File: src/rtl/mp_coeff_loader_if.sv
// AXI4-Stream coefficient channel into the DPD coefficient loader.
// The master drives data/valid/last and the slave returns ready.
interface mp_coeff_loader_if;
    logic [31:0] s_tdata_i;
    logic        s_tvalid_i;
    logic        s_tlast_i;
    logic        s_tready_o;

    modport master (
        output s_tdata_i,
        output s_tvalid_i,
        output s_tlast_i,
        input  s_tready_o
    );

    modport slave (
        input  s_tdata_i,
        input  s_tvalid_i,
        input  s_tlast_i,
        output s_tready_o
    );
endinterface

File: src/rtl/mp_coeff_loader.sv
// Streams coefficient words from AXI4-Stream into the LUT coefficient BRAM write port.
// Supports full-table and single-LUT reloads, and flags frames that are too short or too long.
module mp_coeff_loader #(
    parameter int M          = 3,
    parameter int LUT_num    = M + 1,
    parameter int RESOLUTION = 4096,
    parameter int ADDR_W     = $clog2(RESOLUTION) + $clog2(LUT_num) + 2
) (
    input  logic                       AXI_clk_i,
    input  logic                       reset_n_i,
    input  logic                       start_i,
    input  logic                       all_i,
    input  logic [$clog2(LUT_num)-1:0] lut_sel_i,
    input  logic                       abort_i,
    mp_coeff_loader_if.slave           s_axis,
    output logic [31:0]                coeff_o,
    output logic [ADDR_W-1:0]          coeff_addr_o,
    output logic                       coeff_en_o,
    output logic                       busy_o,
    output logic                       done_o,
    output logic                       err_short_o,
    output logic                       err_long_o
);

    localparam int RES_W = $clog2(RESOLUTION);
    localparam int WA_W  = ADDR_W - 2;
    // One extra bit lets the count reach the full table size without wrapping
    localparam int CNT_W = WA_W + 1;
    localparam logic [CNT_W-1:0] TOTAL_WORDS = CNT_W'(LUT_num * RESOLUTION);
    localparam logic [CNT_W-1:0] LUT_WORDS   = CNT_W'(RESOLUTION);
    localparam logic [CNT_W-1:0] ONE         = CNT_W'(1);

    typedef enum logic [1:0] {IDLE, LOAD, FLUSH, DONE} state_t;

    state_t            state;
    state_t            next_state;
    logic [CNT_W-1:0]  cnt;
    logic [CNT_W-1:0]  target;
    logic [WA_W-1:0]   base;
    logic [WA_W-1:0]   sel_base;
    logic [WA_W-1:0]   word_addr;
    logic              beat;
    logic              last_word;
    logic              bad_sel;
    logic              start_ok;
    logic              wr;
    logic              set_short;
    logic              set_long;

    assign sel_base  = WA_W'(lut_sel_i) << RES_W;
    assign word_addr = base + cnt[WA_W-1:0];
    assign bad_sel   = (int'(lut_sel_i) >= LUT_num);

    always_comb begin
        next_state = state;
        start_ok   = 1'b0;
        wr         = 1'b0;
        set_short  = 1'b0;
        set_long   = 1'b0;
        beat       = s_axis.s_tvalid_i & s_axis.s_tready_o;
        last_word  = (cnt == (target - ONE));
        case (state)
            IDLE: begin
                // busy_o stays high through the done cycle, so it also gates restarts
                if (start_i && !busy_o) begin
                    start_ok = 1'b1;
                    if (!all_i && bad_sel) begin
                        set_short  = 1'b1;
                        next_state = DONE;
                    end else begin
                        next_state = LOAD;
                    end
                end
            end
            LOAD: begin
                if (beat) begin
                    wr = 1'b1;
                    if (last_word) begin
                        if (s_axis.s_tlast_i) begin
                            next_state = DONE;
                        end else begin
                            set_long   = 1'b1;
                            next_state = FLUSH;
                        end
                    end else if (s_axis.s_tlast_i) begin
                        set_short  = 1'b1;
                        next_state = DONE;
                    end
                end
            end
            FLUSH: begin
                if (beat && s_axis.s_tlast_i) begin
                    next_state = DONE;
                end
            end
            DONE: begin
                next_state = IDLE;
            end
            default: begin
                next_state = IDLE;
            end
        endcase
        // Abort overrides everything, including a beat or a start in the same cycle
        if (abort_i) begin
            next_state = IDLE;
            start_ok   = 1'b0;
            wr         = 1'b0;
            set_short  = 1'b0;
            set_long   = 1'b0;
        end
    end

    always_ff @(posedge AXI_clk_i or negedge reset_n_i) begin
        if (!reset_n_i) begin
            state <= IDLE;
        end else begin
            state <= next_state;
        end
    end

    always_ff @(posedge AXI_clk_i or negedge reset_n_i) begin
        if (!reset_n_i) begin
            cnt               <= '0;
            target            <= '0;
            base              <= '0;
            coeff_o           <= '0;
            coeff_addr_o      <= '0;
            coeff_en_o        <= 1'b0;
            busy_o            <= 1'b0;
            done_o            <= 1'b0;
            err_short_o       <= 1'b0;
            err_long_o        <= 1'b0;
            s_axis.s_tready_o <= 1'b0;
        end else begin
            if (start_ok) begin
                cnt         <= '0;
                base        <= all_i ? '0 : sel_base;
                target      <= all_i ? TOTAL_WORDS : LUT_WORDS;
                err_short_o <= set_short;
                err_long_o  <= 1'b0;
            end else begin
                if (set_short) begin
                    err_short_o <= 1'b1;
                end
                if (set_long) begin
                    err_long_o <= 1'b1;
                end
            end
            if (wr) begin
                coeff_o      <= s_axis.s_tdata_i;
                coeff_addr_o <= {word_addr, 2'b00};
                cnt          <= cnt + ONE;
            end
            coeff_en_o        <= wr;
            s_axis.s_tready_o <= (next_state == LOAD) || (next_state == FLUSH);
            // done_o follows the DONE state by one cycle; busy_o covers that cycle too
            done_o            <= (state == DONE) && !abort_i;
            busy_o            <= (next_state != IDLE) || ((state == DONE) && !abort_i);
        end
    end

endmodule

File: src/flat_wrapper.sv
// flat-port wrapper written by rule: the top's interface ports become plain ports
module mp_coeff_loader_flat 
#(
    parameter int M          = 3,
    parameter int LUT_num    = M + 1,
    parameter int RESOLUTION = 4096,
    parameter int ADDR_W     = $clog2(RESOLUTION) + $clog2(LUT_num) + 2
)
  (AXI_clk_i, reset_n_i, start_i, all_i, lut_sel_i, abort_i, coeff_o, coeff_addr_o, coeff_en_o, busy_o, done_o, err_short_o, err_long_o, s_axis_s_tdata_i, s_axis_s_tvalid_i, s_axis_s_tlast_i, s_axis_s_tready_o);
  mp_coeff_loader_if s_axis_i ();
  input  logic AXI_clk_i;
  input  logic reset_n_i;
  input  logic start_i;
  input  logic all_i;
  input  logic [$clog2(LUT_num)-1:0] lut_sel_i;
  input  logic abort_i;
  output logic [31:0] coeff_o;
  output logic [ADDR_W-1:0] coeff_addr_o;
  output logic coeff_en_o;
  output logic busy_o;
  output logic done_o;
  output logic err_short_o;
  output logic err_long_o;
  input wire logic [$bits(s_axis_i.s_tdata_i)-1:0] s_axis_s_tdata_i;
  input wire logic [$bits(s_axis_i.s_tvalid_i)-1:0] s_axis_s_tvalid_i;
  input wire logic [$bits(s_axis_i.s_tlast_i)-1:0] s_axis_s_tlast_i;
  output wire logic [$bits(s_axis_i.s_tready_o)-1:0] s_axis_s_tready_o;
  assign s_axis_i.s_tdata_i = s_axis_s_tdata_i;
  assign s_axis_i.s_tvalid_i = s_axis_s_tvalid_i;
  assign s_axis_i.s_tlast_i = s_axis_s_tlast_i;
  assign s_axis_s_tready_o = s_axis_i.s_tready_o;
  mp_coeff_loader #(.M(M), .LUT_num(LUT_num), .RESOLUTION(RESOLUTION), .ADDR_W(ADDR_W)) u_core (.AXI_clk_i(AXI_clk_i), .reset_n_i(reset_n_i), .start_i(start_i), .all_i(all_i), .lut_sel_i(lut_sel_i), .abort_i(abort_i), .s_axis(s_axis_i), .coeff_o(coeff_o), .coeff_addr_o(coeff_addr_o), .coeff_en_o(coeff_en_o), .busy_o(busy_o), .done_o(done_o), .err_short_o(err_short_o), .err_long_o(err_long_o));
endmodule
File: config.mk
export PLATFORM = asap7
export DESIGN_NAME = mp_coeff_loader_flat
export DESIGN_NICKNAME = d
export VERILOG_FILES = /design/src/rtl/mp_coeff_loader_if.sv /design/src/rtl/mp_coeff_loader.sv /design/src/flat_wrapper.sv
export SDC_FILE = /design/constraint.sdc
export NUM_CORES = 1
export LEC_CHECK = 0
export BUFFER_PORTS_ARGS = -buffer_cell BUFx4_ASAP7_75t_R
export CAP_MARGIN = 15
export CORE_MARGIN = 1
export CORE_UTILIZATION = 54
export CORNER = TC
export CTS_CLUSTER_DIAMETER = 50
export DETAILED_ROUTE_END_ITERATION = 16
export GPL_ROUTABILITY_DRIVEN = 0
export PLACE_DENSITY = 0.81
export SLEW_MARGIN = 20
export SYNTH_ARGS = -nofsm -noshare
export SYNTH_HDL_FRONTEND = slang
export SYNTH_SLANG_ARGS = --single-unit
File: constraint.sdc
# times in ps, capacitances in fF
create_clock -name AXI_clk_i -period 412 [get_ports AXI_clk_i]
set_input_delay 41.2 -clock AXI_clk_i [delete_from_list [all_inputs] [get_ports AXI_clk_i]]
set_output_delay 41.2 -clock AXI_clk_i [all_outputs]
set_load 2 [all_outputs]
### After elaboration in Yosys (flattened, before gate mapping)

Cells that the tools add are included.

| storage, ports and cells | value |
|---|---|
| output and inout port bits | 54 |
| memories kept | 0 |
| latch bits | 0 |
| bits of input ports | 41 |
| memory bits (writable) | 0 |
| ROM bits | 0 |
| register bits after elaboration | 98 |
| logic and storage cells | 66 |

| operators by class | value |
|---|---|
| $add $sub $neg | 3 |
| bitwise operators | 1 |
| equality and inequality tests | 6 |
| divide/modulo/power cells | 0 |
| shift operators | 0 |
| reductions and logical operators | 12 |
| multiply operators | 0 |
| multiplexer cells | 32 |
| $lt $le $gt $ge | 0 |

Operators by type and width:

| operator | count |
|---|---|
| 2-to-1 mux 15 bit | 3 |
| 2-to-1 mux 1 bit | 21 |
| adder 15 x 1 -> 15 bit, second input constant | 1 |
| == test 15 bit | 1 |
| subtractor 15 x 1 -> 15 bit, second input constant | 1 |
| adder 14 bit | 1 |
| 2-to-1 mux 14 bit | 1 |
| 2-to-1 mux 2 bit | 6 |
| case mux 2 bit (4 select lines) | 1 |
| nonzero test 2 bit | 4 |
| == test 2 bit, second input constant | 3 |
| == test 2 x 1 -> 1 bit, second input constant | 2 |
| logical AND 1 bit | 3 |
| zero test 1 bit | 2 |
| zero test 2 bit | 1 |
| logical OR 1 bit | 2 |
| bitwise AND 1 bit | 1 |

### Longest topological paths before layout

Gate-level depths: netlist (run 1).

| depth | value |
|---|---|
| word-level depth | 8 |
| depth in mapped cells | 8 |
| mapped depth without buffers | 7 |

### Worst setup path after synthesis (run 1)

OpenSTA, ideal clock, no wires.

| timing | value |
|---|---|
| path type | reg2reg |
| start | register u_core.cnt[0] |
| end | register u_core.cnt[13] |
| clock period less this slack | 309.2 ps |
| slack | 102.8 ps |
| library setup time | 28.2 ps |
| arrival time | 280.9 ps |
| path buffers | 1 |
| cell stages (with the launch flop) | 7 |
| cells stage by stage | DFFASRHQNx1 OR3x1 BUFx3 OR5x1 OR4x1 OR3x1 OAI21x1 |

| on the way | value |
|---|---|
| longest elaborated chain between the ends | 2 |

RTL lines:

| element | line | RTL |
|---|---|---|
| start: declaration | mp_coeff_loader.sv:37 | `logic [CNT_W-1:0] cnt;` |
| start signal: assignment | mp_coeff_loader.sv:152 | `cnt <= cnt + ONE;` |
| adder 15 x 1 -> 15 bit | mp_coeff_loader.sv:152 |  |
| 2-to-1 mux 15 bit | mp_coeff_loader.sv:149 | `if (wr) begin` |

No other way between the ends.
A chain may end at the register's enable or synchronous reset.

### Worst setup path in the final report (run 1)

| timing | value |
|---|---|
| start | register u_core.cnt[3] |
| end | register u_core.cnt[13] |

Same word-level chain as after synthesis.

==> results.json, run 1 <==
{
  "status": "finished, final reports clean",
  "wl_m3_um": 425,
  "clk_pin_slew_ps": 38,
  "cts_tree": "done",
  "r2r_start": "u_core.cnt[3]",
  "crit_path_end_kind": "flip-flop",
  "syn_avg_cell_area_um2": 0.146,
  "slew_viol_final": 0,
  "crit_fanout": 8,
  "avgViaCountPerCell": 6.00,
  "nets": 548,
  "critPathLaunchType": "flip-flop",
  "hold_viol_final": 0,
  "dp.final_hpwl_um": 672,
  "p_int_mw": 0.474,
  "p_clk_frac": 0.152,
  "ys_ff_latch": 73,
  "ant_nets": 0,
  "final.setup_skew_ps": 7.49,
  "finalCriticalPeriod_ps": 331,
  "finalSetupViolCount": 0,
  "cts_htree_levels": 3,
  "grt_pass1_wl_mm": 1.52,
  "slew_headroom": 0.463,
  "synth.area.top_cells": "DFFASRHQNx1 55%, AO21x1 7.0%, AND2x2 6.4%",
  "cts.sinks": 73,
  "die_area_um2": 136,
  "syn-cell-area_um2": 50.3,
  "wl_um": 939,
  "most-common-layout-cells": "92 x BUFx4, 73 x DFFASRHQNx1, 73 x TIEHIx1",
  "numCtsBuffers": 9,
  "min_path_type": "input port to flip-flop",
  "r2r_cells": 5,
  "finalCritPeriodShare": 0.804,
  "yosys.area.top_type_share": 0.550,
  "rsz0062_at_grt": "no",
  "setup_tns_ps": 0,
  "wl_m4_um": 115,
  "ys_seq_area_frac": 0.550,
  "final_common_cell": "BUFx4",
  "grt_max_degree": 74,
  "yosysWarnings": 1,
  "drive_gt1_frac": 0.365,
  "area_delta_synth_final_pct": 29.5,
  "leakage_nw": 48.1,
  "design_area_um2": 65.2,
  "drt_iter0_drc": 61,
  "required_ps": 456,
  "first_global_vias": 3300,
  "gr-total-overflow": 0,
  "wl_m2_um": 348,
  "synth.distinct_cells": 29,
  "wl_per_cell_um": 1.61,
  "first_pass_iters": 3,
  "diodes": 0,
  "syn_inst": 345,
  "start_util": 0.554,
  "r2r-end": "u_core.cnt[13]",
  "post-cts-setup-buffers": 0,
  "power.share.switching": 0.345,
  "drc": 0,
  "drv_cap": 0,
  "clk_latency_ps": 66,
  "critical_path_class": "flip-flop to flip-flop",
  "sequentialPowerShare": 0.434,
  "layoutNonFillerInstCount": 582,
  "power.total_mw": 0.723,
  "die_w_um": 11.7,
  "cp_data_arrival_time_ps": 376,
  "fp.coreArea_um2": 90.8,
  "fmax_ghz": 3.02,
  "switching_power_mw": 0.249,
  "chipHeight_um": 11.7,
  "rows": 35,
  "post-place-cells": 562,
  "root_buffer": "BUFx2",
  "nFillCells": 492,
  "hold_ws_ps": 7.57,
  "r2r_slack_ps": 81,
  "critPathLaunch": "u_core.cnt[3]",
  "cellPowerDensity_nw_per_um2": 11100,
  "place_area_um2": 63.6,
  "clk_path_buf_depth": 2,
  "io_buffers": 92,
  "worst_pin_slew_ps": 172,
  "vdd_drop_max_mv": 3.51,
  "grt_use_total": 0.0858,
  "endpoint": "u_core.cnt[13]",
  "dr_total_vias": 3491,
  "yosysTopAreaCell": "DFFASRHQNx1",
  "pwr-share-comb": 0.414,
  "num_io_pins": 95
}
-- how the worst min path moves through the flow --
stage                        endpoint  cells past startpoint  slack, ps                   start
2_1_floorplan         u_core.base[12]                      0         20               reset_n_i
3_3_place_gp   u_core.coeff_addr_o[7]                      1         58  u_core.coeff_addr_o[7]
3_5_place_dp   u_core.coeff_addr_o[7]                      1         59  u_core.coeff_addr_o[7]
4_1_cts             u_core.coeff_o[9]                      1          3               reset_n_i
5_1_grt               u_core.base[13]                      4          2            lut_sel_i[1]
6_report              u_core.base[13]                      4          8            lut_sel_i[1]
-- synth_stat cells --
library cell	count
TIEHIx1	1
BUFx2	17
BUFx3	2
NAND2x2	1
NAND2x1	15
OAI22x1	3
NOR2x1	6
BUFx6f	1
AOI21x1	6
DFFASRHQNx1	73
INVx1	67
AND2x2	37
INVx2	1
XNOR2x2	3
TIELOx1	1
OR5x1	4
AOI211x1	1
OR4x1	4
AO32x1	2
AO21x1	40
OR2x2	5
NAND3x1	1
OA21x2	23
AO221x1	1
XOR2x2	1
OR3x1	11
AND3x1	3
OAI21x1	14
AND5x2	1
-- timing repair --
item                                   in CTS  in global routing
resized for setup                           0                  0
hold buffers                                3                  1
endpoints found under the hold margin       4                  6
-- cell type report --
class | count | area [um2] | area share
repair buffers | 98 | 9.91 | 0.152
clock buffers | 10 | 0.729 | 0.0112
clock inverters | 6 | 0.525 | 0.00805
tie cells | 75 | 3.28 | 0.0503
well taps | 70 | 2.04 | 0.0313
inverters | 68 | 3.00 | 0.0461
flip-flops and latches | 73 | 27.7 | 0.425
multi-input cells | 182 | 18.0 | 0.276
-- cell families (layout without fill, tap and decap cells) --
family	after synthesis	count (layout)	synth area share
AND/OR/NAND/NOR	88	88	0.163
XOR/XNOR	4	4	0.0127
AO/OA/AOI/OAI	90	90	0.182
buffers and inverters	88	182	0.0904
other	2	75	0.00174
flip-flops	73	73	0.550
-- flip-flops by register name (all words and copies together) (netlist names) --
name,flops
u_core.done_o,1
u_core.err_short_o,1
u_core.cnt,15
u_core.coeff_addr_o,14
u_core.state,2
u_core.coeff_o,32
u_core.err_long_o,1
u_core.s_axis.s_tready_o,1
u_core.target,2
u_core.coeff_en_o,1
u_core.busy_o,1
u_core.base,2
-- power by group through the flow --
stage	Sequential, mW	Clock [mW]	Combinational (mW)
3_5_place_dp	0.321	0	0.299
6_report	0.314	0.110	0.300
5_1_grt	0.318	0.119	0.313
2_1_floorplan	0.308	0	0.182
4_1_cts	0.314	0.112	0.302
3_3_place_gp	0.319	0	0.297
-- critical path: stages, from the launching register on --
cell,delay [ps]
DFFASRHQNx1,94
OR4x1,53
OR5x1,70
OR4x1,49
OR3x1,35
OAI21x1,9
-- metal layers --
| metal | global-route usage | vias to the layer above | part of all wire |
|---|---|---|---|
| M5 | 0.0392 | 0 | 0.052 |
| M7 | 0 | - | 0 |
| M3 | 0.158 | 240 | 0.45 |
| M2 | 0.206 | 1861 | 0.37 |
| M6 | 0 | 0 | 0 |
| M4 | 0.0242 | 55 | 0.12 |
| M1 | - | 1335 | - |
-- through the flow --
stage | util | worst slack [ps]
2_1_floorplan | - | 103
3_3_place_gp | 0.701 | 91.8
3_5_place_dp | 0.701 | 86.8
4_1_cts | 0.717 | 82.6
5_1_grt | 0.718 | 70.1
6_report | 0.718 | 80.6
No activity file was read; power rests on OpenSTA's default activity.
==> run 2, diff against run 1 <==
- ABC_AREA: default -> 1
- CORE_UTILIZATION: 54 -> 55
- PLACE_DENSITY: 0.81 -> 0.82
- clock period: 412 -> 340 ps (I/O delays scaled with it)
==> run 2 against run 1 <==
Against the previous run:
- utilization increased by 4.4 points
- power increased by 7.1%
- fmax increased by 8.5%
- critical endpoint is now u_core.s_axis.s_tready_o
- largest cell class unchanged
==> results.json, run 2 <==
{
  "status": "finished, final reports clean",
  "cts_tree": "done",
  "cts_htree_levels": 3,
  "root_buffer": "BUFx2",
  "synth_comb_area_leader": "simple AND/OR/NAND/NOR gates",
  "ctsResizeCount": 0,
  "worst_pin_slew_ps": 185,
  "pwr-share-comb": 0.404,
  "cts.hold.buffers_added": 3,
  "synth_xor_area_frac": 0.0188,
  "switching_power_mw": 0.271,
  "diodes": 0,
  "final_common_cell": "BUFx4",
  "synth.most_common_cell": "INVx1",
  "yosys.area.top_type_share": 0.524,
  "cellPowerDensity_nw_per_um2": 11100,
  "avgViaCountPerCell": 6.16,
  "synth.area.top_cells": "DFFASRHQNx1 52%, AO21x1 9.8%, AND3x1 8.5%",
  "yosysTopAreaCell": "DFFASRHQNx1",
  "required_ps": 387,
  "crit_path_end_kind": "flip-flop",
  "cp_data_arrival_time_ps": 353,
  "first_global_vias": 3585,
  "num_io_pins": 95,
  "r2r_start": "u_core.state[0]",
  "synthAdderAreaFrac": 0,
  "worst_slack_ps": 34.5,
  "setup_tns_ps": 0,
  "fp.coreArea_um2": 91.9,
  "yosys.area_share.simple": 0.192,
  "dp.final_hpwl_um": 762,
  "top_register": "u_core.coeff_o",
  "largest_reg_flops": 32,
  "fmax_ghz": 3.27,
  "syn-cell-area_um2": 52.8,
  "ys_seq_area_frac": 0.524,
  "ys_async_sr_fraction": 1.00,
  "highest_layer": "M5",
  "p_int_mw": 0.503,
  "drt_iter0_drc": 108,
  "synthTopCellsByCount": "81 x INVx1, 73 x DFFASRHQNx1, 59 x AO21x1",
  "finalSetupViolCount": 0,
  "wl_mm": 1.07,
  "critPathLaunch": "u_core.state[0]",
  "clk_latency_ps": 65,
  "drv_cap": 0,
  "wl_per_cell_um": 1.66,
  "grt_max_degree": 74,
  "slew_viol_final": 0,
  "rows": 35,
  "drive_gt1_frac": 0.310,
  "hp-start": "lut_sel_i[0]",
  "sequentialPowerShare": 0.397,
  "power.share.switching": 0.350,
  "ys.flop_type": "DFFASRHQNx1",
  "grt_use_total": 0.0928,
  "numCtsBuffers": 9,
  "finalCriticalPeriod_ps": 305,
  "leakage_nw": 52.6,
  "area_delta_synth_final_pct": 32.6,
  "yosysWarnings": 1,
  "chipHeight_um": 11.8,
  "critical_path_class": "flip-flop to flip-flop",
  "vdd_drop_max_mv": 4.80,
  "wl_m2_um": 368,
  "rsz0062_at_grt": "no",
  "grt_pass1_wl_mm": 1.68,
  "layoutNonFillerInstCount": 644,
  "post-place-cells": 595,
  "min_path_type": "input port to flip-flop",
  "power.total_mw": 0.774,
  "crit_fanout": 20,
  "final.setup_skew_ps": 6.86,
  "clk_path_buf_depth": 2,
  "post-cts-setup-buffers": 0,
  "gr-total-overflow": 0,
  "cts.sinks": 73,
  "syn_avg_cell_area_um2": 0.140,
  "wl_m4_um": 117,
  "nets": 610,
  "io_buffers": 92,
  "p_clk_frac": 0.199,
  "hold_viol_final": 0,
  "finalCritPeriodShare": 0.898,
  "final_core_util": 0.762,
  "most-common-layout-cells": "92 x BUFx4, 81 x INVx1, 73 x DFFASRHQNx1, 73 x TIEHIx1, 59 x AO21x1",
  "reg.largest.list": "u_core.coeff_o (32), u_core.cnt (15), u_core.coeff_addr_o (14)",
  "dr_total_vias": 3964,
  "die_area_um2": 139,
  "ant_nets": 0,
  "synth-compound-area-share": 0.152,
  "ys_ff_latch": 73,
  "critPathLaunchType": "flip-flop",
  "wl_m3_um": 536,
  "first_pass_iters": 3,
  "place_ws_ps": 37.8,
  "synth.distinct_cells": 33,
  "slew_headroom": 0.421,
  "start_util": 0.575,
  "syn_inst": 376,
  "clk_pin_slew_ps": 40,
  "die_w_um": 11.8,
  "drc": 0
}
-- run 2: changes by cell type in the layout (fill, tap and decap cells not counted), moves of 4 or more --
cell and delta:
AND2x2 -32, AO21x1 +19, OAI21x1 -5, OR5x1 -4, OR4x1 -4, INVx1 +15, AND3x1 +48, OA21x2 -19
NOR2x1 +8, BUFx2 +28, OR3x1 -9, OR2x2 -5
-- run 2: cell type report --
type / instances / area, um2
Clock buffer: 11 / 1.06
Clock inverter: 5 / 0.437
Fill cell: 477 / 21.9
Inverter: 88 / 3.99
Multi-Input combinational cell: 192 / 19.2
Sequential cell: 73 / 27.7
Tap cell: 70 / 2.04
Tie cell: 75 / 3.28
Timing Repair Buffer: 130 / 12.3
-- run 2: critical path: stages (launching register included) --
cell	delay (ps)
DFFASRHQNx1	76
INVx2	14
AND3x2	32
AND2x4	37
INVx1	49
OAI21x1	44
NAND3x1	22
NAND2x2	13
-- run 2: kinds of logic (layout without fill, tap and decap cells) --
family | Yosys count | after routing
DFF | 73 | 73
AOI/OAI and AO/OA | 84 | 84
and+or+nand+nor | 102 | 102
other | 2 | 75
buffers and inverters | 109 | 234
xor gates and xnor gates | 6 | 6
-- run 2: final timing paths --
| check | to | slack [ps] | cells after the start |
|---|---|---|---|
| setup / recovery | u_core.s_axis.s_tready_o | 35 | 7 |
| hold / removal | u_core.base[12] | 3 | 3 |
| setup reg to reg | u_core.s_axis.s_tready_o | 35 | 7 |
| hold reg to reg | u_core.cnt[9] | 66 | 2 |
| max in group asynchronous | u_core.target[14] | 281 | 2 |
| min in group asynchronous | u_core.coeff_o[3] | 4 | 2 |
-- run 2: power by group through the flow --
stage	sequential [mW]	clock, mW	combinational, mW
after floorplan	0.312	0	0.174
after global placement	0.314	0	0.303
after detailed placement	0.315	0	0.306
after CTS	0.308	0.155	0.308
after global routing	0.311	0.162	0.328
final	0.307	0.154	0.313
-- run 2: per-layer routing --
layer,global-route usage,vias to the layer above
M1,-,1487
M2,0.213,2149
M3,0.186,270
M4,0.0253,58
M5,0.0316,0
M6,0,0
M7,0,-
-- run 2: per-stage QoR --
| step | instance area, um2 | hold WS, ps |
|---|---|---|
| 2_1_floorplan | 56.0 | 12.8 |
| 3_3_place_gp | 66.1 | 67.0 |
| 3_5_place_dp | 66.1 | 68.7 |
| 4_1_cts | 67.8 | 0.000180 |
| 5_1_grt | 70.0 | 0.00287 |
| 6_report | 70.0 | 2.65 |
==> run 3, diff against run 2 <==
- CORE_UTILIZATION: 55 -> 56
- CTS_BUF_LIST: default -> BUFx2_ASAP7_75t_R BUFx4_ASAP7_75t_R BUFx8_ASAP7_75t_R
- PLACE_DENSITY: 0.82 -> 0.83
==> run 3 against run 2 <==
Against the previous run:
- clock-buffer cell count fell by 2
- critical path type unchanged
- wire length fell by 2.4%
- largest power group unchanged
- highest routed layer unchanged
- largest cell class unchanged
- sequential power barely moved
==> results.json, run 3 (same netlist as run 2, synthesis figures left out) <==
{
  "required_ps": 384,
  "path_buf_inv": 3,
  "fp.coreArea_um2": 91.3,
  "vdd_drop_max_mv": 4.58,
  "grt_max_degree": 74,
  "gr-total-overflow": 0,
  "crit_path_cell_trace": "INVx2 -> AND3x2 -> AND2x4 -> INVx1 -> BUFx3 -> AO21x1",
  "first_global_vias": 3521,
  "rows": 35,
  "fmax_ghz": 3.30,
  "cts_tree": "done",
  "numCtsBuffers": 9,
  "critPathMaxStageDelay_ps": 73,
  "worst_pin_slew_ps": 192,
  "layoutNonFillerInstCount": 642,
  "wl_per_cell_um": 1.62,
  "most-common-layout-cells": "92 x BUFx4, 81 x INVx1, 73 x DFFASRHQNx1, 73 x TIEHIx1, 59 x AO21x1",
  "avgViaCountPerCell": 6.04,
  "cts_htree_levels": 3,
  "cp_data_arrival_time_ps": 347,
  "wl_m3_um": 530,
  "grt_use_total": 0.0924,
  "p_int_mw": 0.478,
  "min_path_type": "input port to asynchronous set/reset pin",
  "crit_path_end_kind": "flip-flop",
  "power.share.switching": 0.354,
  "dp.final_hpwl_um": 732,
  "area_delta_synth_final_pct": 31.6,
  "grt_pass1_wl_mm": 1.64,
  "cellPowerDensity_nw_per_um2": 10600,
  "final.setup_skew_ps": 6.72,
  "wl_m4_um": 111,
  "dr_total_vias": 3875,
  "setup_tns_ps": 0,
  "drv_cap": 0,
  "drive_gt1_frac": 0.308,
  "finalCriticalPeriod_ps": 303,
  "finalSetupViolCount": 0,
  "p_clk_frac": 0.163,
  "crit_slowest_cell": "DFFASRHQNx1",
  "num_io_pins": 95,
  "chipHeight_um": 11.7,
  "clk_latency_ps": 64,
  "wl_mm": 1.04,
  "io_buffers": 92,
  "pwr-share-comb": 0.421,
  "wl_m2_um": 360,
  "clk_path_buf_depth": 2,
  "die_w_um": 11.7,
  "drc": 0,
  "ant_nets": 0,
  "rsz0062_at_grt": "no",
  "status": "finished, final reports clean",
  "switching_power_mw": 0.261,
  "drt_iter0_drc": 63,
  "slew_headroom": 0.400,
  "crit_family": "buffers and inverters",
  "cts.sinks": 73,
  "nets": 609,
  "start_util": 0.578,
  "crit_fanout": 34,
  "post-place-cells": 594,
  "first_pass_iters": 4,
  "slew_viol_final": 0,
  "hold_viol_final": 0,
  "final_common_cell": "BUFx4",
  "root_buffer": "BUFx2",
  "clk_pin_slew_ps": 37,
  "finalCritPeriodShare": 0.891,
  "nFillCells": 463,
  "largest_reg_flops": 32,
  "die_area_um2": 137,
  "sequentialPowerShare": 0.416,
  "leakage_nw": 51.7,
  "critical_path_class": "flip-flop to flip-flop",
  "critPathLaunchType": "flip-flop",
  "top_register": "u_core.coeff_o",
  "diodes": 0,
  "reg.largest.list": "u_core.coeff_o (32), u_core.cnt (15), u_core.coeff_addr_o (14)"
}
run 3: cell count changes in the layout (fill, tap and decap cells not counted), sizes merged:
cell	change
BUF	-3
INV	+1
run 3: worst paths after layout:
| kind | startpoint | to | slack, ps | cells after the start |
|---|---|---|---|---|
| worst max register to register | u_core.state[0] | u_core.coeff_o[25] | 37 | 6 |
| worst min-delay path | reset_n_i | u_core.coeff_o[2] | 5 | 2 |
| worst min register to register | u_core.target[12] | u_core.target[12] | 65 | 1 |
| max in group asynchronous | reset_n_i | u_core.err_long_o | 275 | 2 |
| min in group AXI_clk_i | s_axis_s_tdata_i[13] | u_core.coeff_o[13] | 5 | 3 |
| worst max-delay path | u_core.state[0] | u_core.coeff_o[25] | 37 | 6 |
run 3: worst register-to-register path: stages, from the launching register on:
cell and delay [ps]:
DFFASRHQNx1 73, INVx2 12, AND3x2 21, AND2x4 19, INVx1 50, BUFx3 67, AO21x1 42
run 3: repair_timing:
item / CTS / global route
gates resized for setup: 0 / 0
hold endpoints to repair: 2 / 39
hold buffers: 2 / 31
setup buffers: 0 / 0
run 3: per-layer routing:
metal,track usage,share of wire
M2,0.209,0.35
M3,0.186,0.51
M4,0.0323,0.11
M5,0.0280,0.039
M6,0,0
M7,0,0
run 3: power groups by stage:
stage	Combinational (mW)	Clock (mW)	Sequential (mW)
floorplan	0.174	0	0.312
global placement	0.302	0	0.314
detailed placement	0.305	0	0.315
CTS	0.307	0.122	0.308
global route	0.327	0.131	0.311
finish	0.311	0.120	0.308
run 3: through the flow:
| step | total power [mW] | hold WS [ps] | cell area, um2 | setup WS (ps) | utilization |
|---|---|---|---|---|---|
| final | 0.739 | 4.61 | 69.5 | 37.2 | 0.760 |
| after floorplan | 0.485 | 12.8 | 56.0 | 85.3 | - |
| after global routing | 0.769 | 0.806 | 69.5 | 26.3 | 0.760 |
| after CTS | 0.737 | 0.308 | 67.2 | 42.4 | 0.736 |
| after global placement | 0.616 | 66.9 | 66.0 | 58.1 | 0.722 |
| after detailed placement | 0.620 | 67.5 | 66.0 | 51.4 | 0.722 |
run 3: cell type report:
type                    count  area (um2)  area share
clock buffers               9       0.656     0.00945
clock inverters             6       0.423     0.00609
inverters                  88        3.99      0.0575
multi-input cells         192        19.2       0.276
flip-flops and latches     73        27.7       0.398
well taps                  70        2.04      0.0294
tie cells                  75        3.28      0.0472
repair buffers            129        12.2       0.176
